==> src/rtl/key_pkg.sv <==
// key_pkg: PS/2 scan-code constants, key values, parser states and make-code map.
package key_pkg;
    localparam logic [7:0] SC_BREAK = 8'hF0;
    localparam logic [7:0] SC_EXT   = 8'hE0;
    localparam logic [7:0] SC_0     = 8'h45;
    localparam logic [7:0] SC_1     = 8'h16;
    localparam logic [7:0] SC_2     = 8'h1E;
    localparam logic [7:0] SC_3     = 8'h26;
    localparam logic [7:0] SC_4     = 8'h25;
    localparam logic [7:0] SC_5     = 8'h2E;
    localparam logic [7:0] SC_6     = 8'h36;
    localparam logic [7:0] SC_7     = 8'h3D;
    localparam logic [7:0] SC_8     = 8'h3E;
    localparam logic [7:0] SC_9     = 8'h46;
    localparam logic [7:0] SC_BKSP  = 8'h66;
    localparam logic [7:0] SC_ENTER = 8'h5A;
    localparam logic [7:0] SC_TAB   = 8'h0D;

    localparam logic [3:0] KEY_BKSP  = 4'hA;
    localparam logic [3:0] KEY_ENTER = 4'hB;
    localparam logic [3:0] KEY_TAB   = 4'hC;
    localparam logic [3:0] KEY_NONE  = 4'hF;

    typedef enum logic [1:0] {IDLE, BRK, EXT, EXT_BRK} parse_state_t;

    // Returns {hit, value}; value is KEY_NONE on a miss.
    function automatic logic [4:0] map_make(input logic [7:0] sc);
        case (sc)
            SC_0:     return {1'b1, 4'h0};
            SC_1:     return {1'b1, 4'h1};
            SC_2:     return {1'b1, 4'h2};
            SC_3:     return {1'b1, 4'h3};
            SC_4:     return {1'b1, 4'h4};
            SC_5:     return {1'b1, 4'h5};
            SC_6:     return {1'b1, 4'h6};
            SC_7:     return {1'b1, 4'h7};
            SC_8:     return {1'b1, 4'h8};
            SC_9:     return {1'b1, 4'h9};
            SC_BKSP:  return {1'b1, KEY_BKSP};
            SC_ENTER: return {1'b1, KEY_ENTER};
            SC_TAB:   return {1'b1, KEY_TAB};
            default:  return {1'b0, KEY_NONE};
        endcase
    endfunction
endpackage

==> src/rtl/key_event_fifo_if.sv <==
// key_event_fifo_if: byte-in / key-out bus.
//   master drives rx_byte, rx_valid, rd_en, ovf_clr; slave drives key_code, key_valid, fifo_count, overflow.
interface key_event_fifo_if #(parameter int DEPTH = 4);
    logic [7:0]             rx_byte;
    logic                   rx_valid;
    logic                   rd_en;
    logic                   ovf_clr;
    logic [3:0]             key_code;
    logic                   key_valid;
    logic [$clog2(DEPTH):0] fifo_count;
    logic                   overflow;
    modport master(output rx_byte, rx_valid, rd_en, ovf_clr, input key_code, key_valid, fifo_count, overflow);
    modport slave(input rx_byte, rx_valid, rd_en, ovf_clr, output key_code, key_valid, fifo_count, overflow);
endinterface

==> src/rtl/key_sync_fifo.sv <==
// key_sync_fifo: DEPTH x W synchronous FIFO.
//   ports: clk, rst, push, pop, din -> dout (head), count, drop (push refused because full without pop).
module key_sync_fifo #(
    parameter int DEPTH = 4,
    parameter int W     = 4,
    localparam int AW   = $clog2(DEPTH)
) (
    input  logic         clk,
    input  logic         rst,
    input  logic         push,
    input  logic         pop,
    input  logic [W-1:0] din,
    output logic [W-1:0] dout,
    output logic [AW:0]  count,
    output logic         drop
);
    logic [W-1:0]  mem [DEPTH];
    logic [AW-1:0] wr_ptr, rd_ptr;
    logic          do_push, do_pop;
    assign do_pop  = pop && count != '0;
    // a pop frees the slot the push needs, so a full FIFO can still accept
    assign do_push = push && (count != (AW+1)'(DEPTH) || do_pop);
    assign drop    = push && !do_push;
    assign dout    = mem[rd_ptr];
    always_ff @(posedge clk)
        if (do_push) mem[wr_ptr] <= din;
    always_ff @(posedge clk) begin
        if (rst) begin
            wr_ptr <= '0;
            rd_ptr <= '0;
            count  <= '0;
        end else begin
            wr_ptr <= wr_ptr + AW'(do_push);
            rd_ptr <= rd_ptr + AW'(do_pop);
            count  <= count + (AW+1)'(do_push) - (AW+1)'(do_pop);
        end
    end
endmodule

==> src/rtl/key_event_fifo.sv <==
// key_event_fifo: PS/2 scan-code parser that queues mapped key presses.
//   ports: clk, rst, bus (slave: rx_byte/rx_valid/rd_en/ovf_clr in; key_code/key_valid/fifo_count/overflow out).
//   KEY_REPEAT_FILTER_EN: drop typematic repeats of the last pushed make until its break arrives.
module key_event_fifo
    import key_pkg::*;
#(
    parameter int DEPTH = 4
) (
    input  logic             clk,
    input  logic             rst,
    key_event_fifo_if.slave  bus
);
    parse_state_t state, state_nx;
    logic [4:0]   mk;
    logic         make_req, push, drop;
    logic [3:0]   head;
    assign mk = map_make(bus.rx_byte);
    always_comb begin
        state_nx = state;
        make_req = 1'b0;
        if (bus.rx_valid)
            case (state)
                IDLE: begin
                    state_nx = bus.rx_byte == SC_BREAK ? BRK : bus.rx_byte == SC_EXT ? EXT : IDLE;
                    make_req = mk[4];
                end
                BRK:     state_nx = IDLE;
                EXT: begin
                    state_nx = bus.rx_byte == SC_BREAK ? EXT_BRK : IDLE;
                    make_req = bus.rx_byte == SC_ENTER;
                end
                EXT_BRK: state_nx = IDLE;
            endcase
    end
`ifdef KEY_REPEAT_FILTER_EN
    logic       last_v, brk;
    logic [3:0] last;
    // E0 5A maps to the same value as plain 5A, so mk covers both break forms
    assign brk  = bus.rx_valid && ((state == BRK && mk[4]) || (state == EXT_BRK && bus.rx_byte == SC_ENTER));
    assign push = make_req && !(last_v && last == mk[3:0]);
    always_ff @(posedge clk) begin
        if (rst) begin
            last_v <= 1'b0;
            last   <= KEY_NONE;
        end else if (push) begin
            last_v <= 1'b1;
            last   <= mk[3:0];
        end else if (brk && last == mk[3:0]) begin
            last_v <= 1'b0;
        end
    end
`else
    assign push = make_req;
`endif
    key_sync_fifo #(.DEPTH(DEPTH), .W(4)) u_fifo (
        .clk   (clk),
        .rst   (rst),
        .push  (push),
        .pop   (bus.rd_en),
        .din   (mk[3:0]),
        .dout  (head),
        .count (bus.fifo_count),
        .drop  (drop)
    );
    assign bus.key_valid = bus.fifo_count != '0;
    assign bus.key_code  = bus.key_valid ? head : KEY_NONE;
    always_ff @(posedge clk) begin
        if (rst) begin
            state        <= IDLE;
            bus.overflow <= 1'b0;
        end else begin
            state        <= state_nx;
            // a fresh drop outranks a clear in the same cycle
            bus.overflow <= drop ? 1'b1 : bus.ovf_clr ? 1'b0 : bus.overflow;
        end
    end
endmodule

==> src/flat_wrapper.sv <==
// flat-port wrapper written by rule: the top's interface ports become plain ports
module key_event_fifo_flat import key_pkg::*;
#(
    parameter int DEPTH = 4
)
  (clk, rst, bus_rx_byte, bus_rx_valid, bus_rd_en, bus_ovf_clr, bus_key_code, bus_key_valid, bus_fifo_count, bus_overflow);
  key_event_fifo_if #(.DEPTH(DEPTH)) bus_i ();
  input  logic clk;
  input  logic rst;
  input wire logic [$bits(bus_i.rx_byte)-1:0] bus_rx_byte;
  input wire logic [$bits(bus_i.rx_valid)-1:0] bus_rx_valid;
  input wire logic [$bits(bus_i.rd_en)-1:0] bus_rd_en;
  input wire logic [$bits(bus_i.ovf_clr)-1:0] bus_ovf_clr;
  output wire logic [$bits(bus_i.key_code)-1:0] bus_key_code;
  output wire logic [$bits(bus_i.key_valid)-1:0] bus_key_valid;
  output wire logic [$bits(bus_i.fifo_count)-1:0] bus_fifo_count;
  output wire logic [$bits(bus_i.overflow)-1:0] bus_overflow;
  assign bus_i.rx_byte = bus_rx_byte;
  assign bus_i.rx_valid = bus_rx_valid;
  assign bus_i.rd_en = bus_rd_en;
  assign bus_i.ovf_clr = bus_ovf_clr;
  assign bus_key_code = bus_i.key_code;
  assign bus_key_valid = bus_i.key_valid;
  assign bus_fifo_count = bus_i.fifo_count;
  assign bus_overflow = bus_i.overflow;
  key_event_fifo #(.DEPTH(DEPTH)) u_core (.clk(clk), .rst(rst), .bus(bus_i));
endmodule
==> config.mk <==
export PLATFORM = asap7
export DESIGN_NAME = key_event_fifo_flat
export DESIGN_NICKNAME = d
export VERILOG_FILES = /design/src/rtl/key_pkg.sv /design/src/rtl/key_event_fifo_if.sv /design/src/rtl/key_sync_fifo.sv /design/src/rtl/key_event_fifo.sv /design/src/flat_wrapper.sv
export SDC_FILE = /design/constraint.sdc
export NUM_CORES = 1
export LEC_CHECK = 0
export ABC_CLOCK_PERIOD_IN_PS = 700
export BUFFER_PORTS_ARGS = -buffer_cell BUFx2_ASAP7_75t_R
export CELL_PAD_IN_SITES_DETAIL_PLACEMENT = 1
export CELL_PAD_IN_SITES_GLOBAL_PLACEMENT = 2
export CORE_AREA = 1 1 9.2 9.4
export CORNER = BC
export CTS_BUF_LIST = BUFx4_ASAP7_75t_R BUFx8_ASAP7_75t_R BUFx16f_ASAP7_75t_R
export CTS_CLUSTER_SIZE = 24
export DETAILED_ROUTE_END_ITERATION = 12
export DIE_AREA = 0 0 10.2 10.4
export PLACE_DENSITY_LB_ADDON = 0.1
export SLEW_MARGIN = 20
export SYNTH_ARGS = -nofsm -noshare
export SYNTH_HDL_FRONTEND = slang
export SYNTH_SLANG_ARGS = --single-unit
==> constraint.sdc <==
# times in ps, capacitances in fF
create_clock -name clk -period 700 [get_ports clk]
set_clock_uncertainty 20 [all_clocks]
set_input_delay 70 -clock clk [delete_from_list [all_inputs] [get_ports clk]]
set_output_delay 70 -clock clk [all_outputs]
set_load 5 [all_outputs]
[After elaboration in Yosys (flattened, before gate mapping)]
Memory sizes are Yosys's and may differ from the RTL's. A register that Yosys moved wholly into a read port is not among the register bits.
Cells that the tools add are included.
Word-level totals
  bits in latches: 0
  memory bits (writable): 16
  ROM bits: 0
  flip-flop bits (word level): 10
  output and inout bits: 9
  memories kept: 1
Memories
  u_core.u_fifo.mem: depth 4, width 4, rd ports 1, clocked after Yosys merged registers in 1, write ports 1, RTL line key_sync_fifo.sv:17  | logic [W-1:0] mem [DEPTH];
Cells by class
  $lt $le $gt $ge: 0
  multiplexer cells: 13
  shifts and indexed selects: 0
  reduce and logical (&&, ||, !) cells: 9
  add/subtract/negate cells: 4
  equality and inequality tests: 19
  bitwise gates (word level): 0
  divide/modulo/power cells: 0
  multipliers: 0
Operator list (count)
  5-bit case mux with 13 select lines: 1
  8-bit by 6-bit equality test with 1-bit output (second input constant): 6
  8-bit by 7-bit equality test with 1-bit output (second input constant): 4
  8-bit by 5-bit equality test with 1-bit output (second input constant): 2
  8-bit equality test (second input constant): 2
  8-bit by 4-bit equality test with 1-bit output (second input constant): 1
  2-bit two-way mux: 4
  2-bit case mux with 3 select lines: 1
  1-bit two-way mux: 5
  2-bit by 1-bit adder with 2-bit output: 2
  2-bit equality test (second input constant): 2
  4-bit two-way mux: 1
  3-bit by 1-bit adder with 3-bit output: 1
  1-bit logical AND: 3
  3-bit != test (second input constant): 1
  3-bit nonzero test: 1
  3-bit by 1-bit subtractor with 3-bit output: 1
  2-bit by 1-bit equality test with 1-bit output (second input constant): 1
  2-bit logical NOT: 1
  1-bit case mux with 2 select lines: 1
  2-bit nonzero test: 1
  2-bit OR reduction: 1
  1-bit logical NOT: 1
  1-bit logical OR: 1

[Depth between registers and ports, before layout]
Gate-level depths: netlist of the first run.
  depth in word-level cells: 8
  mapped depth: 13

[Hierarchy]
A second synthesis of the first run with hierarchy kept.
Unflattened totals
  cell total of the unflattened synthesis: 212
  area total of the unflattened synthesis: 25.107 um^2
Modules (own cells, without submodules)
  key_sync_fifo: sequential area each 6.707 um^2, area an instance 17.350 um^2, times used 1, cells each 139
  key_event_fifo: sequential area each 0.875 um^2, area an instance 7.757 um^2, times used 1, cells each 73

[Worst setup path before layout of the first run]
OpenSTA, ideal clock, no wires.
  path type: input port to flip-flop
  start: input port bus_rx_byte[4]
  end: register u_core.u_fifo.count[2]
  stages on the path: 13
  library setup time: 15.1 ps
  data required time: 664.9 ps
  path buffers: 2
  slack: 361.8 ps
  arrival time: 303.2 ps
  cells stage by stage: BUFx6f NOR2x2 AND3x2 AO32x1 AO21x1 OR5x1 BUFx6f AO21x1 AOI21x1 FAx1 XNOR2x2 XNOR2x2 AND2x2
Between the ends
  longest elaborated chain between the ends: 7
  elaborated cells on any way between the ends: 19
Ends and longest elaborated chain
  start, declared: RTL line flat_wrapper.sv:10  | input wire logic [$bits(bus_i.rx_byte)-1:0] bus_rx_byte;
  8-bit by 4-bit equality test with 1-bit output, or another cell as far along: RTL line key_pkg.sv:28  | case (sc)
  5-bit case mux with 13 select lines: RTL line key_pkg.sv:28
  1-bit case mux with 2 select lines *: RTL line key_event_fifo.sv:22  | case (state)
  1-bit two-way mux *: RTL line key_event_fifo.sv:21  | if (bus.rx_valid)
  1-bit logical AND *: RTL line key_sync_fifo.sv:22  | assign do_push = push && (count != (AW+1)'(DEPTH) || do_pop);
  3-bit by 1-bit adder with 3-bit output *: RTL line key_sync_fifo.sv:35  | count <= count + (AW+1)'(do_push) - (AW+1)'(do_pop);
  3-bit by 1-bit subtractor with 3-bit output *: RTL line key_sync_fifo.sv:35
  end signal, assigned: RTL line key_sync_fifo.sv:35
  end, declared: RTL line key_sync_fifo.sv:14  | output logic [AW:0] count,
Mark *: on every way between the ends. The rest lies on a longest branch, timed or not.
A chain may end at the register's enable or synchronous reset.

==> results of run 1 <==
[critical path, stage by stage, from the launching register on]
cell and delay [ps]:
DFFHQNx1 75, INVx1 34, NAND2x1 13, OA211x2 20, INVx1 5, OA211x2 24
INVx1 6, BUFx2 19
[placed cells by master (no fill, tap or decap)]
cell type,n
AND2x2,14
AND3x1,16
AND3x2,1
AND4x1,12
AND4x2,1
AND5x1,3
AO21x1,10
AO221x1,1
AO22x1,1
AO31x2,1
AO32x1,2
AOI21x1,10
BUFx2,21
BUFx4,3
BUFx8,1
DFFHQNx1,26
FAx1,1
INVx1,36
NAND2x1,11
NAND3x1,1
NOR2x1,8
NOR2x2,1
OA211x2,9
OA21x2,13
OA31x2,5
OAI21x1,3
OR2x2,3
OR3x1,10
OR4x1,7
OR5x1,4
XNOR2x2,3
[final cells by class]
class	count	area, um^2
Clock buffer	4	0.4811
Fill cell	468	37.14
Inverter	36	1.575
Multi-Input combinational cell	151	15.99
Sequential cell	26	7.582
Tap cell	60	1.750
Timing Repair Buffer	21	1.531
[worst paths after layout]
check | from | to | slack [ps]
max | u_core.u_fifo.rd_ptr[0] | bus_key_code[1] | 370
min | rst | u_core.bus.overflow | 16
min reg2reg | u_core.u_fifo.mem[3][3] | u_core.u_fifo.mem[3][3] | 17
max reg2reg | u_core.u_fifo.count[0] | u_core.u_fifo.count[2] | 407
[power groups by stage]
stage	registers, mW	logic, mW	clock network [mW]
CTS	0.0811	0.104	0.0349
finish	0.0810	0.104	0.0341
detailed placement	0.0838	0.104	0
floorplan	0.0786	0.0924	0
global route	0.0817	0.108	0.0363
global placement	0.0835	0.103	0
[cell families after synthesis]
kind of cell    after synthesis
fa+ha+maj                     1
compound gates               55
buf+inv                      46
simple gates                 92
xor+xnor                      3
flops                        26
[metrics by stage]
step	instance area [um^2]	setup WS, ps	instances	total power, mW
global placement	28.43	335.5	294	0.1866
global route	28.91	363.0	298	0.2265
finish	28.91	370.2	298	0.2187
CTS	28.91	370.2	298	0.2204
floorplan	26.05	361.8	223	0.1710
detailed placement	28.43	331.7	294	0.1880
[cell usage after synthesis, types with 3 or more instances]
cell type   n
AND2x2     14
AND3x1     16
AND4x1     12
AND5x1      3
AO21x1     10
AOI21x1    10
BUFx2       6
DFFHQNx1   26
INVx1      36
NAND2x1    11
NOR2x1      8
OA211x2     9
OA21x2     13
OA31x2      5
OAI21x1     3
OR2x2       3
OR3x1      10
OR4x1       7
OR5x1       4
XNOR2x2     3
[metal layers]
metal / vias to the layer above / share of wire (%) / global-route usage, %
M6: 0 / 0 / 0
M2: 1086 / 41 / 14.68
M4: 17 / 7.1 / 1.808
M7: - / 0 / 0
M3: 76 / 48 / 12.69
M5: 0 / 3.0 / 1.646
M1: 816 / - / -
[state kept, by name (all words and copies together), names as in the netlist]
name,flops
u_core.bus.overflow,1
u_core.u_fifo.wr_ptr,2
u_core.u_fifo.rd_ptr,2
u_core.u_fifo.count,3
u_core.state,2
u_core.u_fifo.mem,16
==> results by group, run 1 <==
Clocking
  – Clk sinks: 26
  – Clk root buf: BUFx4
  – Clock Pin Slew Worst Setup and Hold Paths: about 20 ps
  – Post-CTS Setup Inserts: 0
  – TritonCTS Buffers: 3
  – # hold bufs at CTS: 0
  – Post-CTS Resized: 0
  – Worst-Skew Late Latency: about 40 ps
  – Clock Path Buffers: 2
  – H-tree level count: 1
  – CTS tree: done

Critical path
  – CP arrival: around 240 ps
  – Worst-path maximum fanout: 14
  – Worst EP required: 610 ps
  – Critical path startpoint category: register
  – R2R cell count: 9
  – Crit end category: output pin
  – Crit Path Category: register to output pin

Floorplanning
  – Io pins: 22
  – Die area: 106.1 um^2
  – Row cnt: 30
  – Initial Utilization: 39.45%
  – Die Wd: slightly above 10 um
  – CORE AREA: between 60 and 70 um^2
  – Chip height: 10.40 um

STA
  – Final setup TNS: 0 ps
  – Period utilization: 47.11%
  – Tmin final: 329.8 ps
  – WHS: approximately 16 ps
  – Max-slew violation count: 0
  – Setup Viol. Count Final: 0
  – RSZ-0062 raised after global routing: false
  – Max_slew headroom: 68.30%
  – Final Hold Viols: 0
  – Slew @ Worst Pin: 101.4 ps
  – Max Clk Rate: 3032 MHz

Logic synthesis
  – Syn Nets: 237
  – Dominant synthesized flop cell: DFFHQNx1
  – Post-Syn Area: 26.05 um^2
  – Largest family of logic cells by synthesized area: simple AND/OR/NAND/NOR gates
  – Area share of the largest cell type after synthesis: 29.10%
  – Synth unique cells: 31
  – Mapped Cells: 223
  – Compound-Gate Fraction of Synth Area: between 20% and 30%
  – Syn avg cell area: 0.1168 um^2
  – Leading post-synthesis cells by cell area: DFFHQNx1, INVx1, AND3x1
  – Area leader, netlist: DFFHQNx1
  – Post-synthesis simple-gate area fraction: 33.41%
  – Post-synthesis adder-cell area fraction: less than 1%
  – Yosys warning count: 1
  – #FFs+latches synth: 26
  – Asr flop ratio synth: 0%
  – Sequential area share after synthesis: 29.10%
  – Post-synthesis xor/xnor area fraction: 1.847%

Power and ir drop
  – Switching pwr: 0.08141 mW
  – Logic pwr share: 47.4%
  – Clock share of power: 15.6%
  – Cell area power density: between 7000 and 8000 nW/um^2
  – Pint: 0.1373 mW
  – Maximum vdd drop: 1.528 mV
  – Sw Share: 37.23%
  – Leakage power: 18.75 nW
  – Seq pwr share: 37.0%

Drt
  – Drt wl/cell: 1.805 um
  – Total wire length: around 540 um
  – Via count: 1995
  – 1st-pass router iterations: 2
  – Detail Route Antenna Nets: 0
  – DR WL M3: 260 um
  – WL M2: 222 um
  – DR iter-0 viols: 30
  – DRC Markers: 0
  – Via/cell ratio: 6.695
  – DR WL M4: 38 um

Layout
  – Nets: about 250
  – Share of cells above drive strength 1: 31.93%
  – Layout Utilization: 43.77%
  – P&R area growth vs syn: 10.97%
  – N_diodes: 0

Hold path
  – Hold path depth: 2
  – Hold Crit Class: input pin to register

Flow run
  – Maxcap violations: 0

Global routing
  – Global route overflow: 0
  – First-pass GRT wire length: slightly below 900 um
  – GR Util All Layers: 6.341%
  – Largest net degree at the start of global routing: 20
  – Vias in the first global route: between 1500 and 2000

Placed design
  – Final GP Congestion: 0.5363
  – Final HPWL DP: 430.9 um
  – Port buffer count: 21

Status
  – Run status: complete, no violations
Power figures use the tool's default switching activity.
==> run 2: changes to the inputs <==
--- a/config.mk
+++ b/config.mk
@@ -5,16 +5,16 @@
 export SDC_FILE = /design/constraint.sdc
 export NUM_CORES = 1
 export LEC_CHECK = 0
-export ABC_CLOCK_PERIOD_IN_PS = 700
+export ABC_CLOCK_PERIOD_IN_PS = 295
 export BUFFER_PORTS_ARGS = -buffer_cell BUFx2_ASAP7_75t_R
 export CELL_PAD_IN_SITES_DETAIL_PLACEMENT = 1
 export CELL_PAD_IN_SITES_GLOBAL_PLACEMENT = 2
-export CORE_AREA = 1 1 9.2 9.4
+export CORE_AREA = 1 1 9.9 10.1
 export CORNER = BC
 export CTS_BUF_LIST = BUFx4_ASAP7_75t_R BUFx8_ASAP7_75t_R BUFx16f_ASAP7_75t_R
 export CTS_CLUSTER_SIZE = 24
 export DETAILED_ROUTE_END_ITERATION = 12
-export DIE_AREA = 0 0 10.2 10.4
+export DIE_AREA = 0 0 10.9 11.1
 export PLACE_DENSITY_LB_ADDON = 0.1
 export SLEW_MARGIN = 20
 export SYNTH_ARGS = -nofsm -noshare
==> constraint.sdc (replaced) <==
# times in ps, capacitances in fF
create_clock -name clk -period 295 [get_ports clk]
set_clock_uncertainty 20 [all_clocks]
set_input_delay 29.5 -clock clk [delete_from_list [all_inputs] [get_ports clk]]
set_output_delay 29.5 -clock clk [all_outputs]
set_load 5 [all_outputs]
==> results by group, run 2 (synthesis results as in run 1) <==
STA
  – Tmin final: 264.0 ps
  – Max_slew headroom: 83.45%
  – Setup Viol. Count Final: 0
  – Max-slew violation count: 0
  – Final Hold Viols: 0
  – Period utilization: 89.51%
  – Worst Slack Setup Final: ~31 ps
  – Max Clk Rate: 3787 MHz
  – WHS: ~6.3 ps
  – RSZ-0062 raised after global routing: false
  – Slew @ Worst Pin: 52.97 ps

Clocking
  – Clock Path Buffers: 2
  – Post-CTS Setup Inserts: 0
  – H-tree level count: 1
  – Clk root buf: BUFx4
  – # hold bufs at CTS: 7
  – TritonCTS Buffers: 3
  – Clk sinks: 26
  – CTS tree: done
  – Worst-Skew Late Latency: roughly 42 ps
  – Clock Pin Slew Worst Setup and Hold Paths: 23 ps
  – Post-CTS Resized: 0

Drt
  – DRC Markers: 0
  – Drt wl/cell: ~1.7 um
  – DR WL M4: between 20 and 25 um
  – Via/cell ratio: roughly 6
  – 1st-pass router iterations: 3
  – DR iter-0 viols: 40
  – Detail Route Antenna Nets: 0
  – DR WL M3: 288 um
  – Total wire length: between 500 and 600 um
  – WL M2: 243 um
  – Via count: 2018

Global routing
  – Grt M4 use: approximately 1.5%
  – Routing usage on M3: approximately 13%
  – Largest net degree at the start of global routing: 19
  – Global route overflow: 0
  – Vias in the first global route: between 2000 and 2500
  – M2 Usage GRT: between 10% and 20%
  – GRT busiest layer: M3
  – First-pass GRT wire length: 958 um
  – GR Util All Layers: 6.027%

Floorplanning
  – Die area: roughly 120 um^2
  – Chip height: 11.10 um
  – Die Wd: 10.90 um
  – CORE AREA: 78.91 um^2
  – Initial Utilization: 33.02%
  – Io pins: 22
  – Row cnt: 33

Power and ir drop
  – Maximum vdd drop: 4.016 mV
  – Pint: 0.3277 mW
  – Switching pwr: ~0.2 mW
  – Clock share of power: 13.3%
  – Sw Share: roughly 38%
  – Logic pwr share: 52.7%
  – Total Power: 0.5274 mW
  – Cell area power density: 16630 nW/um^2
  – Seq pwr share: around a third
  – Leakage power: 21.35 nW

Critical path
  – Worst reg2reg startpoint: u_core.u_fifo.count[1]
  – CP bufs+invs: 5
  – Critical-path cell list: BUFx3 -> INVx1 -> NAND2x1 -> OA211x2 -> INVx1 -> OA211x2 -> INVx1 -> BUFx2
  – Crit Path Category: register to output pin
  – Worst EP required: 246 ps
  – Worst R2R End: u_core.u_fifo.count[2]
  – Slowest CP cell: DFFHQNx1
  – Worst-path maximum fanout: 14
  – Register-to-Register Setup Slack: roughly 34 ps
  – Most frequent CP cell: INVx1
  – R2R cell count: 9
  – CP arrival: 215 ps
  – Crit end category: output pin
  – Critical path's top delay family: buffers and inverters
  – Worst path max stage delay: 38 ps
  – Critical path startpoint category: register

Placed design
  – Final HPWL DP: around 470 um
  – Final GP Congestion: 0.5362
  – Place WS: -0.7513 ps
  – Placed Cells: 323
  – Port buffer count: 21

Layout
  – Commonest cells after routing, fill and taps aside: INVx1, BUFx2, DFFHQNx1, BUFx3, AND3x1
  – Layout Utilization: about two fifths
  – Largest registers: u_core.u_fifo.mem (16), u_core.u_fifo.count (3)
  – Max FFs per register: 16
  – P&R area growth vs syn: 21.71%
  – Final cell count without fillers: approximately 330
  – Nets: 283
  – N_diodes: 0
  – Reg with most FFs: u_core.u_fifo.mem
  – Share of cells above drive strength 1: 40.67%
  – Commonest non-fill, non-tap cell in the layout: INVx1

Hold path
  – Hold Path End: u_core.bus.overflow
  – Hold path depth: 5
  – Hold Startpoint: bus_ovf_clr
  – Hold Crit Class: input pin to register

Flow run
  – Maxcap violations: 0

Status
  – Run status: complete, no violations
run 2: changes by cell type in the layout (fill, tap and decap cells not counted):
cell	previous run	this run
BUFx3	0	21
INVx1	36	35
BUFx8	1	0
AO21x2	0	1
INVx3	0	1
NAND2x1	11	10
AO21x1	10	9
NAND2x2	0	1
INVx2	0	1
BUFx2	21	28
BUFx6f	0	2
run 2: worst max path at each step:
stage                                        from                     end  slack [ps]  cells past startpoint
after global placement             bus_rx_byte[7]  u_core.u_fifo.count[2]           1                     12
after detailed placement           bus_rx_byte[7]  u_core.u_fifo.count[2]        -0.8                     12
after global routing      u_core.u_fifo.rd_ptr[0]         bus_key_code[1]          22                      8
after CTS                 u_core.u_fifo.rd_ptr[0]         bus_key_code[1]          30                      8
final                     u_core.u_fifo.rd_ptr[0]         bus_key_code[1]          31                      8
after floorplan                    bus_rx_byte[4]  u_core.u_fifo.count[2]           1                     13
run 2: cell type report:
type	count	area [um^2]
clock inverters	1	0.07290
multi-input cells	151	16.07
repair buffers	51	4.170
fillers	530	47.20
clock buffers	3	0.3062
flip-flops and latches	26	7.582
well taps	66	1.925
inverters	36	1.589
run 2: routing by layer:
layer	part of all wire (%)	vias to the layer above
M7	0	-
M6	0	0
M5	1.8	0
M4	4.2	12
M3	51	53
M2	43	1077
M1	-	876
run 2: metrics by stage:
step / cell area [um^2] / setup TNS (ps)
after global placement: 30.82 / 0
after detailed placement: 30.82 / -0.7513
final: 31.71 / 0
after CTS: 31.71 / 0
after floorplan: 26.26 / 0
after global routing: 31.71 / 0
run 2: power by group through the flow:
stage,Sequential [mW],Clock [mW],Combinational [mW]
2_1_floorplan,0.187,0,0.222
6_report,0.179,0.0704,0.278
4_1_cts,0.179,0.0723,0.282
3_5_place_dp,0.185,0,0.281
3_3_place_gp,0.185,0,0.280
5_1_grt,0.180,0.0771,0.293
run 2: worst min-delay path: stages:
cell	delay, ps
BUFx2	10
BUFx2	11
OR2x2	13
AOI21x1	6
BUFx2	12
==> run 3: changes to the inputs <==
--- a/config.mk
+++ b/config.mk
@@ -6,7 +6,7 @@
 export NUM_CORES = 1
 export LEC_CHECK = 0
 export ABC_CLOCK_PERIOD_IN_PS = 295
-export BUFFER_PORTS_ARGS = -buffer_cell BUFx2_ASAP7_75t_R
+export BUFFER_PORTS_ARGS = -buffer_cell BUFx4_ASAP7_75t_R
 export CELL_PAD_IN_SITES_DETAIL_PLACEMENT = 1
 export CELL_PAD_IN_SITES_GLOBAL_PLACEMENT = 2
 export CORE_AREA = 1 1 9.9 10.1
==> results by group, run 3 (synthesis results as in run 1) <==
Global routing
  – Vias in the first global route: 2019
  – GR Util All Layers: roughly 6.0%
  – Global route overflow: 0
  – First-pass GRT wire length: 958 um
  – Largest net degree at the start of global routing: 19

Critical path
  – Worst path max stage delay: 38 ps
  – Critical path startpoint category: register
  – Crit end category: output pin
  – Most frequent CP cell: INVx1
  – Critical path's top delay family: buffers and inverters
  – CP arrival: 217 ps
  – Crit Path Category: register to output pin
  – Worst EP required: 246 ps
  – Critical-path cell list: BUFx3 -> INVx1 -> NAND2x1 -> OA211x2 -> INVx1 -> OA211x2 -> INVx1 -> BUFx4
  – CP bufs+invs: 5
  – Slowest CP cell: DFFHQNx1
  – Worst-path maximum fanout: 14

Clocking
  – # hold bufs at CTS: 5
  – Clock Path Buffers: 2
  – Clock Pin Slew Worst Setup and Hold Paths: between 20 and 25 ps
  – Clk sinks: 26
  – Post-CTS Setup Inserts: 0
  – Clk root buf: BUFx4
  – Post-CTS Resized: 0
  – H-tree level count: 1
  – TritonCTS Buffers: 3
  – Worst-Skew Late Latency: 42 ps
  – CTS tree: done

Hold path
  – Hold Crit Class: input pin to register

Placed design
  – Final HPWL DP: 470.1 um
  – Port buffer count: 21
  – Final GP Congestion: 0.5316
  – Placed Cells: 320
  – Area after DPL: 31.17 um^2

STA
  – Max-slew violation count: 0
  – Final Hold Viols: 0
  – Tmin final: between 200 and 300 ps
  – Setup Viol. Count Final: 0
  – Period utilization: 90.31%
  – RSZ-0062 raised after global routing: false
  – Slew @ Worst Pin: 53.52 ps
  – Max_slew headroom: 83.28%
  – WHS: 0.7003 ps
  – Max Clk Rate: about 3800 MHz

Drt
  – Detail Route Antenna Nets: 0
  – WL M2: 240 um
  – Via/cell ratio: 6.122
  – DRC Markers: 0
  – Via count: 2014
  – Drt wl/cell: 1.711 um
  – 1st-pass router iterations: 3
  – DR WL M3: roughly 290 um
  – DR iter-0 viols: 36
  – DR WL M4: 18 um
  – Total wire length: 563 um

Floorplanning
  – Die area: ~120 um^2
  – Chip height: 11.10 um
  – CORE AREA: 78.91 um^2
  – Row cnt: 33
  – Die Wd: 10.90 um
  – Io pins: 22
  – Initial Utilization: 33.02%

Layout
  – Reg with most FFs: u_core.u_fifo.mem
  – N_diodes: 0
  – Nets: approximately 280
  – Commonest non-fill, non-tap cell in the layout: INVx1
  – Final cell count without fillers: around 330
  – Largest registers: u_core.u_fifo.mem (16), u_core.u_fifo.count (3)
  – Commonest cells after routing, fill and taps aside: INVx1, DFFHQNx1, BUFx4, BUFx3, AND3x1
  – P&R area growth vs syn: 22.50%
  – Final Cell Area: 31.92 um^2
  – Share of cells above drive strength 1: 39.54%
  – Max FFs per register: 16

Power and ir drop
  – Cell area power density: 17100 nW/um^2
  – Leakage power: 21.90 nW
  – Total Power: 0.5457 mW
  – Maximum vdd drop: 4.480 mV

Flow run
  – Maxcap violations: 0

Status
  – Run status: complete, no violations
-- run 3: cell types whose count changed in the layout (fill, tap and decap cells not counted) --
cell	before	now
BUFx4	3	24
BUFx2	28	5
BUFx3	21	18
-- run 3: layout make-up --
type | instances | area (um^2)
inverter | 36 | 1.589
clock buffer | 3 | 0.3062
clock inverter | 1 | 0.07290
fill | 524 | 46.99
sequential | 26 | 7.582
tap | 66 | 1.925
timing repair buffer | 46 | 4.374
multi-input combinational | 151 | 16.07
-- run 3: metal layers --
metal	vias to the layer above	global-route usage [%]	share of wire, %
M1	866	-	-
M2	1087	12.97	43
M3	49	13.28	52
M4	12	1.380	3.2
M5	0	1.217	2.0
M6	0	0	0
M7	-	0	0
-- run 3: worst reg2reg max path: stages, from the launching register on --
cell,delay [ps]
DFFHQNx1,46
INVx1,10
OR3x1,35
AND2x2,25
OR3x1,23
AOI21x1,13
FAx1,18
XNOR2x2,24
XNOR2x2,20
AND2x2,14
-- run 3: path summary, 6_finish.rpt --
check	start	end	slack (ps)	depth (start not counted)
setup / recovery	u_core.u_fifo.rd_ptr[0]	bus_key_code[1]	29	8
hold / removal	rst	u_core.u_fifo.count[1]	0.7	4
setup reg to reg	u_core.u_fifo.count[2]	u_core.u_fifo.count[2]	42	9
hold reg to reg	u_core.u_fifo.mem[3][3]	u_core.u_fifo.mem[3][3]	16	1
-- run 3: where the power goes --
group          internal [mW]  switching (mW)
sequential             0.165          0.0126
combinational          0.153           0.145
clock                 0.0266          0.0446
total                  0.344           0.202
-- run 3: stage by stage --
step	util (%)	worst slack, ps	setup TNS, ps
after floorplan	-	0.9885	0
after global placement	39.50	-2.646	-2.646
after detailed placement	39.50	-3.998	-3.998
after CTS	40.45	28.72	0
after global routing	40.45	19.79	0
final	40.45	28.60	0
